==> src/rtl/mac_pkg.sv <==
// mac_pkg: shared state encoding and width parameters for the multiplier/MAC datapath
package mac_pkg;
  localparam int N = 32;
  localparam int P_W = 2 * N;
  localparam int G = 8;
  localparam int ACC_W = P_W + G;
  localparam int MAX_TERMS = 256;
  localparam int CNT_W = $clog2(MAX_TERMS + 1);
  typedef enum logic [1:0] {IDLE, ACC, DONE} mac_state_e;
endpackage

==> src/rtl/sat_adder.sv <==
// sat_adder: unsigned a + zero-extended b, clamped to all ones on carry out
module sat_adder #(
  parameter int W = 72,
  parameter int B_W = 64
) (
  input  logic [W-1:0]   a,
  input  logic [B_W-1:0] b,
  output logic [W-1:0]   sum,
  output logic           sat
);
  logic [W:0] full;
  // one extra bit captures the carry that signals saturation
  always_comb begin
    full = {1'b0, a} + (W + 1)'(b);
    sat = full[W];
    sum = full[W] ? '1 : full[W-1:0];
  end
endmodule

==> src/rtl/mac_accumulator.sv <==
// mac_accumulator: framed, saturating sum of multiplier products with a valid/ready result
module mac_accumulator #(
  parameter int N = mac_pkg::N,
  parameter int G = mac_pkg::G,
  parameter int MAX_TERMS = mac_pkg::MAX_TERMS,
  localparam int P_W = 2 * N,
  localparam int ACC_W = P_W + G,
  localparam int CNT_W = $clog2(MAX_TERMS + 1)
) (
  input  logic             clk,
  input  logic             rst,
  input  logic             in_valid,
  output logic             in_ready,
  input  logic             in_first,
  input  logic             in_last,
  input  logic [P_W-1:0]   in_prod,
  output logic             out_valid,
  input  logic             out_ready,
  output logic [ACC_W-1:0] out_acc,
  output logic [CNT_W-1:0] out_count,
  output logic             out_ovf
);
  import mac_pkg::mac_state_e, mac_pkg::IDLE, mac_pkg::ACC, mac_pkg::DONE;
  mac_state_e state_q, state_d;
  logic [ACC_W-1:0] acc_q, sum;
  logic [CNT_W-1:0] count_q, count_n;
  logic ovf_q, sat, accept, load;
  sat_adder #(.W(ACC_W), .B_W(P_W)) u_add (
    .a(acc_q),
    .b(in_prod),
    .sum(sum),
    .sat(sat)
  );
  assign in_ready = (state_q != DONE);
  assign accept = in_valid & in_ready;
  assign out_valid = (state_q == DONE);
  assign out_acc = acc_q;
  assign out_count = count_q;
  assign out_ovf = ovf_q;
  // next state: a load (idle or in_first) restarts the group at count 1; the group closes on in_last or at the term limit
  always_comb begin
    load = accept & ((state_q == IDLE) | in_first);
    count_n = load ? CNT_W'(1) : count_q + CNT_W'(1);
    state_d = state_q;
    if (state_q == DONE) state_d = out_ready ? IDLE : DONE;
    else if (accept) state_d = (in_last || count_n == CNT_W'(MAX_TERMS)) ? DONE : ACC;
  end
  // state, accumulator, term counter and sticky overflow registers
  always_ff @(posedge clk) begin
    if (rst) begin
      state_q <= IDLE;
      acc_q <= '0;
      count_q <= '0;
      ovf_q <= 1'b0;
    end else begin
      state_q <= state_d;
      if (accept) begin
        acc_q <= load ? ACC_W'(in_prod) : sum;
        count_q <= count_n;
        ovf_q <= load ? 1'b0 : (ovf_q | sat);
      end
    end
  end
endmodule
==> config.mk <==
export PLATFORM = asap7
export DESIGN_NAME = mac_accumulator
export DESIGN_NICKNAME = d
export VERILOG_FILES = /design/src/rtl/mac_pkg.sv /design/src/rtl/sat_adder.sv /design/src/rtl/mac_accumulator.sv
export SDC_FILE = /design/constraint.sdc
export NUM_CORES = 1
export LEC_CHECK = 0
export BUFFER_PORTS_ARGS = -buffer_cell BUFx2_ASAP7_75t_R
export CAP_MARGIN = 30
export CORE_MARGIN = 1
export CORE_UTILIZATION = 47
export CORNER = TC
export DETAILED_ROUTE_END_ITERATION = 8
export PLACE_DENSITY = 0.69
export SLEW_MARGIN = 20
export SYNTH_ARGS = -nofsm -noshare
export SYNTH_HDL_FRONTEND = slang
export SYNTH_HIERARCHICAL = 1
export SYNTH_MINIMUM_KEEP_SIZE = 0
export SYNTH_SLANG_ARGS = --single-unit
export TNS_END_PERCENT = 100
==> constraint.sdc <==
# times in ps, capacitances in fF
create_clock -name clk -period 710 [get_ports clk]
set_clock_uncertainty 15 [all_clocks]
set_input_delay 35.5 -clock clk [delete_from_list [all_inputs] [get_ports clk]]
set_output_delay 35.5 -clock clk [all_outputs]
set_load 0.5 [all_outputs]
==> results of run 1 <==
## power breakdown
part           total (mW)  internal (mW)  switching [mW]
combinational       0.318          0.170           0.148
clock               0.105         0.0468          0.0583
sequential          0.160          0.152         0.00784
## cell type report
class,count,area [µm²],share of cell area
clock buffers,11,1.560,0.009330
inverters,100,4.418,0.02642
flip-flops and latches,84,24.49,0.1465
multi-input cells,1099,117.8,0.7045
repair buffers,194,14.43,0.08633
clock inverters,4,0.6561,0.003924
well taps,132,3.849,0.02302
## worst register-to-register path, delay by kind of cell, from the launching register on
kind | cells | stage delay, ps
compound gates | 9 | 294
fa+ha+maj | 3 | 94
buf+inv | 3 | 83
flops | 1 | 61
simple gates | 2 | 51
## metal layers
metal	vias to the layer above	routed length, µm	GRT usage
M4	121	367	0.02403
M2	6855	1494	0.2626
M6	0	0	0
M7	-	0	0
M3	783	1751	0.2142
M5	2	122	0.02970
M1	4968	-	-
## cell families (layout without fill, tap and decap cells)
kind of cell               Yosys count  after routing  synth area share
and+or+nand+nor                    470            470            0.2827
AOI/OAI and AO/OA                  422            422            0.2880
buffers and inverters              161            309           0.06524
xor gates and xnor gates           126            126            0.1328
DFF                                 84             84            0.1610
adders and majority gates           81             81           0.07032
## path summary, 6_finish.rpt
check	endpoint	slack, ps	depth (start not counted)
setup reg to reg	out_acc[55]	107	17
hold reg to reg	out_count[6]	60	2
setup / recovery	out_acc[55]	107	17
hold / removal	out_acc[7]	4	3
## flip-flops by register name, indices dropped and copies added, names as in the netlist
signal and flops:
out_acc 72, out_count 9, out_ovf 1, state_q 2
## cell usage after synthesis, drive strengths merged (17+ instances only)
master,n
AND2,235
AND3,58
AND4,19
AO21,247
AO221,25
BUF,61
DFFHQN,84
INV,100
MAJ,80
NAND2,104
OA211,86
OR2,17
XNOR2,30
XOR2,96
## per-stage QoR
| stage | std cells | power [mW] | setup slack (ps) | hold slack, ps | area, µm² |
|---|---|---|---|---|---|
| 4_1_cts | 1607 | 0.5810 | 110.4 | 0.1831 | 166.0 |
| 6_report | 1624 | 0.5830 | 107.0 | 3.963 | 167.2 |
| 3_5_place_dp | 1576 | 0.4783 | 114.9 | 46.56 | 162.6 |
| 2_1_floorplan | 1344 | 0.4315 | 146.8 | 30.72 | 152.2 |
| 3_3_place_gp | 1576 | 0.4779 | 119.1 | 46.18 | 162.6 |
| 5_1_grt | 1624 | 0.6018 | 92.29 | 0.1261 | 167.2 |
==> results.ini, run 1 <==
[worst_setup_path]
cp_slowest_stage_delay_ps=61
critical_path.top_delay_family=compound AO/OA/AOI/OAI gates
crit_path_end_kind=register
cp_cell_sequence=INVx1 > AND2x2 > INVx1 > FAx1 > MAJx2 > MAJx2 > AO211x2 > AO21x2 > AO21x1 > AO221x1 > AO21x2 > AO221x2 > BUFx3 > AO21x1 > AND2x2 > AO21x1 > OA211x2
critical_path.startpoint_type=register
critPathArrivalTime_ps=653
timing.critical_path.slowest_stage_cell=DFFHQNx1
crit_fanout=28
worst_r2r_startpoint=out_acc[0]
critical_path_most_common_cell=AO21x1
cp_data_required_time_ps=760
worstSetupStartpoint=out_acc[0]
worstSetupPathType=reg2reg
critical_path_buf_inv_count=3

[logic_synthesis]
leading_post_synthesis_cells_by_cell_area=DFFHQNx1 16%, AO21x1 14%, AND2x2 14%, XOR2x2 10%, MAJx2 6.9%
postSynthNetCount=1415
yosys_register_bits=84
share_of_synthesized_flip_flops_with_an_asynchronous_set_or_reset=0
netlist-cell-type-count=41
synth_largest_area_cell=DFFHQNx1
postSynthAreaPerCell_um2=0.1132
main_flop_type_after_synthesis=DFFHQNx1
synth.cell_area_um2=152.2
synth_top_area_share=0.1610
synth.yosys.warnings=33
synth-seq-area-share=0.1610
synth_cells=1344

[layout]
syn_to_layout_area_delta_pct=9.868
fraction_of_layout_instances_using_a_drive_strength_above_1=0.5375
filler_cell_count=1825
layout.cells.most_common_list=244 x AO21x1, 235 x AND2x2, 186 x BUFx2, 97 x INVx1, 96 x XOR2x2
antenna-diode-count=0
layout.core_utilization=0.5234
finalNetCount=1559
final_common_cell=AO21x1

[clock_tree]
cts.hold.buffers_added=16
path_clk_slew_ps=31
clk_path_buf_depth=2
cts_tree=built
clockRootBuffer=BUFx4
cts_setup_buffers=0
post_cts_resized=0
clock_latency_ps=71
cts_buffers=9
tritoncts_num_sinks=84
clock_tree.htree_level_count=3

[timing]
slew-limit-headroom=0.2739
worst-slew-pin-transition_ps=232.4
finalCriticalPeriod_ps=603.0
layout_worst_path_cycle_share=0.8493
setup_viol=0
final_total_negative_setup_slack_ps=0
fmaxAchievable_mhz=1658
timing_max_transition_violations_final=0
grt_setup_unrepaired=false
final-hold-violation-count=0

[routing]
drt-initial-drc-count=397
remaining_routing_drc_violations=0
first_pass_iters=4
via_count=12730
avgViaCountPerCell=7.838
wl_mm=3.736
post_detailed_route_count_of_antenna_violating_nets=0
wire_per_inst_um=2.300

[hold_path]
worstHoldPathType=in2reg
min_from=in_prod[7]

[die]
std_cell_rows=66
die_height_um=19.99
coreArea_um2=319.5
initial_util=0.4764
dieArea_um2=399.8
top_level_ports=154
die_w_um=19.99

[global_routing]
grt_usage=0.1094
gr-total-overflow=0
via_count_of_the_first_global_routing_pass=11340
grt_max_degree=69
grt_first_pass_wirelength_mm=5.734

[place]
count_of_input_and_output_buffers=153
hpwlAfterDp_mm=2.892
globalplace.congestion=0.6267

[outcome]
outcome=completed

[power_and_ir_drop]
pwr_density_cell_nw_per_um2=3487
cellLeakagePower_nw=151.6
vdd_ir_drop_max_mv=1.022

[flow_run]
max_cap_violations=0

Power figures use the tool's default switching activity.
==> run 2, diff against run 1 <==
==> constraint.sdc (replaced) <==
# times in ps, capacitances in fF
create_clock -name clk -period 630 [get_ports clk]
set_clock_uncertainty 15 [all_clocks]
set_input_delay 31.5 -clock clk [delete_from_list [all_inputs] [get_ports clk]]
set_output_delay 31.5 -clock clk [all_outputs]
set_load 0.5 [all_outputs]
==> results.ini, run 2 (synthesis gave the netlist of run 1 again) <==
[die]
std_cell_rows=66
coreArea_um2=319.5
top_level_ports=154
initial_util=0.4764
die_w_um=19.99
dieArea_um2=399.8
die_height_um=19.99

[layout]
layout.cells.most_common_list=244 x AO21x1, 235 x AND2x2, 223 x BUFx2, 97 x INVx1, 96 x XOR2x2
largest_reg_flops=72
fraction_of_layout_instances_using_a_drive_strength_above_1=0.5487
antenna-diode-count=0
filler_cell_count=1876
final_common_cell=AO21x1
syn_to_layout_area_delta_pct=11.80
finalNetCount=1595

[global_routing]
grt.m4_usage=0.02519
use_m3=0.2268
gr-total-overflow=0
grt_usage=0.1113
grt_first_pass_wirelength_mm=5.871
busiest_grt_layer=M2
grt_max_degree=69
via_count_of_the_first_global_routing_pass=11820
global_route.usage.m2=0.2579

[clock_tree]
path_clk_slew_ps=31
cts_buffers=9
clock_latency_ps=70
clockRootBuffer=BUFx4
clock_tree.htree_level_count=3
cts_tree=built
tritoncts_num_sinks=84
clk_path_buf_depth=2

[power_and_ir_drop]
pwr_density_cell_nw_per_um2=3925
power_report.internal_total_uw=429.0
switching_share=0.3573
share_seq_of_total_power=0.270
vdd_ir_drop_max_mv=1.256
power_spent_charging_and_discharging_nets_uw=238.6
power.share.combinational=0.542
power.total_uw=667.8
cellLeakagePower_nw=155.0
power.share.clock=0.188

[timing]
layout_worst_path_cycle_share=0.9722
timing_max_transition_violations_final=0
final-hold-violation-count=0
worst-slew-pin-transition_ps=240.7
grt_setup_unrepaired=false
setup_viol=0
final_total_negative_setup_slack_ps=0
finalCriticalPeriod_ps=612.5
slew-limit-headroom=0.2478
fmaxAchievable_mhz=1633

[worst_setup_path]
critical_path_buf_inv_count=3
critical_path.top_delay_family=compound AO/OA/AOI/OAI gates
crit_fanout=8
crit_path_end_kind=register
worstRegToRegCells=18
critical_path.startpoint_type=register
cp_cell_sequence=INVx1 > AND2x2 > INVx1 > FAx1 > MAJx2 > MAJx2 > AO211x2 > AO21x2 > AO21x1 > AO221x1 > AO21x2 > AO221x2 > NAND2x2 > BUFx6f > NAND2x2 > AND2x2 > AO21x1 > OA211x2
cp_data_required_time_ps=680
critPathArrivalTime_ps=663
worstSetupPathType=reg2reg
cp_num_cells=18
cp_slowest_stage_delay_ps=61
timing.critical_path.slowest_stage_cell=DFFHQNx1

[place]
count_of_input_and_output_buffers=153
globalplace.congestion=0.6530
hpwlAfterDp_mm=2.879

[flow_run]
max_cap_violations=0

[routing]
wire_per_inst_um=2.255
first_pass_iters=4
wl_mm=3.746
post_detailed_route_count_of_antenna_violating_nets=0
remaining_routing_drc_violations=0
via_count=12890
drt-initial-drc-count=286
avgViaCountPerCell=7.761

[outcome]
outcome=completed

[hold_path]
min_path_cells=3
worstHoldPathType=in2reg

run 2: changes by cell type in the layout (fill, tap and decap cells not counted), sizes merged:
cell	delta
INV	-1
BUF	+38
run 2: power by group through the flow:
stage | logic, mW | clock network (mW) | registers, mW
after floorplan | 0.300 | 0 | 0.186
after global placement | 0.351 | 0 | 0.187
after detailed placement | 0.352 | 0 | 0.187
after CTS | 0.360 | 0.127 | 0.180
after global routing | 0.377 | 0.131 | 0.181
final | 0.362 | 0.126 | 0.180
run 2: final cells by class:
class,count,area [µm²],share of cell area
Tap cell,132,3.849,0.02262
Inverter,100,4.418,0.02596
Clock buffer,13,1.939,0.01140
Clock inverter,3,0.4666,0.002742
Timing Repair Buffer,230,17.19,0.1010
Sequential cell,84,24.49,0.1440
Multi-Input combinational cell,1099,117.8,0.6923
run 2: worst paths after layout:
check                               endpoint          from  slack (ps)
worst max-delay path             out_acc[60]    out_acc[0]          18
worst max register to register   out_acc[60]    out_acc[0]          18
worst min-delay path             out_acc[20]   in_prod[20]           4
worst min register to register  out_count[6]  out_count[6]          61
run 2: worst reg2reg max path, stage by stage, from the launching register on:
cell      delay, ps
DFFHQNx1         61
INVx1            24
AND2x2           32
INVx1            15
FAx1             26
MAJx2            36
MAJx2            34
AO211x2          28
AO21x2           30
AO21x1           27
AO221x1          41
AO21x2           35
AO221x2          42
NAND2x2          33
BUFx6f           43
NAND2x2          14
AND2x2           19
AO21x1           22
OA211x2          31
run 2: per-stage QoR:
step / std cells / hold WS, ps / setup WS [ps] / cell area, µm² / utilization
floorplan: 1344 / 26.72 / 66.81 / 152.2 / -
CTS: 1651 / 0.05353 / 13.82 / 169.4 / 0.5301
detailed placement: 1577 / 42.16 / 20.07 / 162.7 / 0.5094
global route: 1661 / 0.3508 / 1.749 / 170.1 / 0.5326
global placement: 1577 / 41.68 / 30.86 / 162.7 / 0.5094
finish: 1661 / 4.360 / 17.50 / 170.1 / 0.5326
run 2: timing repair:
action | in CTS | in global routing
endpoints found under the setup margin | 0 | 6
resized for setup | 0 | 2
setup buffers | 0 | 0
hold endpoints to repair | 53 | 10
hold buffers | 58 | 10
run 2: per-layer routing:
layer / share of wire / wire length (µm)
M2: 0.40 / 1490
M3: 0.48 / 1806
M4: 0.089 / 334
M5: 0.030 / 114
M6: 0 / 0
M7: 0 / 0
==> run 3, diff against run 2 <==
--- a/config.mk
+++ b/config.mk
@@ -5,13 +5,15 @@
 export SDC_FILE = /design/constraint.sdc
 export NUM_CORES = 1
 export LEC_CHECK = 0
-export BUFFER_PORTS_ARGS = -buffer_cell BUFx2_ASAP7_75t_R
 export CAP_MARGIN = 30
+export CELL_PAD_IN_SITES_DETAIL_PLACEMENT = 2
+export CELL_PAD_IN_SITES_GLOBAL_PLACEMENT = 2
 export CORE_MARGIN = 1
-export CORE_UTILIZATION = 47
+export CORE_UTILIZATION = 41
 export CORNER = TC
 export DETAILED_ROUTE_END_ITERATION = 8
-export PLACE_DENSITY = 0.69
+export DONT_BUFFER_PORTS = 1
+export PLACE_DENSITY_LB_ADDON = 0.1
 export SLEW_MARGIN = 20
 export SYNTH_ARGS = -nofsm -noshare
 export SYNTH_HDL_FRONTEND = slang
==> results.ini, run 3 (synthesis gave the netlist of run 1 again) <==
[outcome]
outcome=completed

[worst_setup_path]
timing.critical_path.slowest_stage_cell=DFFHQNx1
worstSetupPathType=reg2reg
critical_path.top_delay_family=compound AO/OA/AOI/OAI gates
cp_slowest_stage_delay_ps=62
crit_fanout=50
critical_path.startpoint_type=register
critical_path_buf_inv_count=4
critPathArrivalTime_ps=662
cp_data_required_time_ps=683
cp_cell_sequence=INVx1 > AND2x2 > INVx1 > FAx1 > MAJx2 > MAJx2 > AO211x2 > AO21x2 > AO21x1 > AO221x1 > AO21x2 > AO221x2 > BUFx12f > AO21x1 > AND2x2 > AO21x1 > BUFx2 > OA211x2
crit_path_end_kind=register
critical_path_most_common_cell=AO21x1

[place]
hpwlAfterDp_mm=3.334
globalplace.congestion=0.5862
count_of_input_and_output_buffers=0

[power_and_ir_drop]
cellLeakagePower_nw=149.5
power.total_uw=661.5
vdd_ir_drop_max_mv=1.121
pwr_density_cell_nw_per_um2=3990

[global_routing]
grt_usage=0.1214
via_count_of_the_first_global_routing_pass=12560
grt_first_pass_wirelength_mm=6.954
gr-total-overflow=0
grt_max_degree=83

[clock_tree]
cts_buffers=9
clock_latency_ps=73
clockRootBuffer=BUFx4
clock_tree.htree_level_count=3
cts_tree=built
clk_path_buf_depth=2
tritoncts_num_sinks=84
path_clk_slew_ps=33

[routing]
wl_mm=4.592
avgViaCountPerCell=7.976
wire_per_inst_um=2.868
first_pass_iters=4
remaining_routing_drc_violations=0
post_detailed_route_count_of_antenna_violating_nets=0
via_count=12770
drt-initial-drc-count=247

[flow_run]
max_cap_violations=0

[die]
top_level_ports=154
coreArea_um2=368.5
die_w_um=21.27
std_cell_rows=71
dieArea_um2=452.2
die_height_um=21.27
initial_util=0.4130

[timing]
fmaxAchievable_mhz=1643
final_total_negative_setup_slack_ps=0
layout_worst_path_cycle_share=0.9659
slew-limit-headroom=0.2675
worst-slew-pin-transition_ps=234.4
timing_max_transition_violations_final=0
finalCriticalPeriod_ps=608.5
grt_setup_unrepaired=false
setup_viol=0
final-hold-violation-count=0

[hold_path]
worstHoldPathType=in2reg

[layout]
fraction_of_layout_instances_using_a_drive_strength_above_1=0.5271
finalNetCount=1525
largest_reg_flops=72
final_common_cell=AO21x1
syn_to_layout_area_delta_pct=8.948
filler_cell_count=2566
antenna-diode-count=0
layout.cells.most_common_list=244 x AO21x1, 235 x AND2x2, 145 x BUFx2, 97 x INVx1, 96 x XOR2x2

run 3: where the power goes:
part	total (mW)	switching [mW]	internal, mW
combinational	0.354	0.164	0.191
clock	0.126	0.0724	0.0541
sequential	0.181	0.00894	0.172
total	0.661	0.245	0.416
run 3: routing by layer:
metal	track usage	wire length, µm	part of all wire	up-vias
M5	0.02557	130	0.028	0
M7	0	0	0	-
M3	0.2651	2318	0.50	501
M1	-	-	-	4901
M2	0.2653	1847	0.40	7248
M6	0	0	0	0
M4	0.02754	296	0.064	120
run 3: timing repair:
action                                 CTS  global route
endpoints found under the hold margin   76             0
setup buffers                            0             3
resized for setup                        0             4
hold buffers                           145             0
setup endpoints to repair                0            23
run 3: path summary, 6_finish.rpt:
check | from | end | slack, ps | depth (start not counted)
setup / recovery | out_acc[0] | out_acc[18] | 22 | 18
hold / removal | in_prod[27] | out_acc[27] | 7 | 4
setup reg to reg | out_acc[0] | out_acc[18] | 22 | 18
hold reg to reg | out_acc[49] | out_acc[49] | 68 | 2
run 3: per-stage QoR:
step | setup slack [ps] | instance area (µm²) | hold WS, ps | utilization | cells
floorplan | 66.81 | 152.2 | 26.72 | - | 1344
detailed placement | 27.86 | 152.0 | 13.09 | 0.4124 | 1436
CTS | 5.230 | 164.9 | 1.872 | 0.4475 | 1597
global placement | 35.78 | 152.0 | 12.88 | 0.4124 | 1436
finish | 21.50 | 165.8 | 7.299 | 0.4499 | 1601
global route | 4.490 | 165.8 | 0.5963 | 0.4499 | 1601
run 3: worst min-delay path: cells and delay by family:
family	cells	cell delay (ps)
buffers and inverters	2	32
AO/OA/AOI/OAI	2	49
run 3: cell type report:
type / count / area, µm² / area share
multi-input combinational: 1099 / 117.8 / 0.7104
sequential: 84 / 24.49 / 0.1477
timing repair buffer: 160 / 12.61 / 0.07606
inverter: 100 / 4.418 / 0.02664
tap: 142 / 4.141 / 0.02497
clock buffer: 11 / 1.560 / 0.009409
clock inverter: 5 / 0.7873 / 0.004748
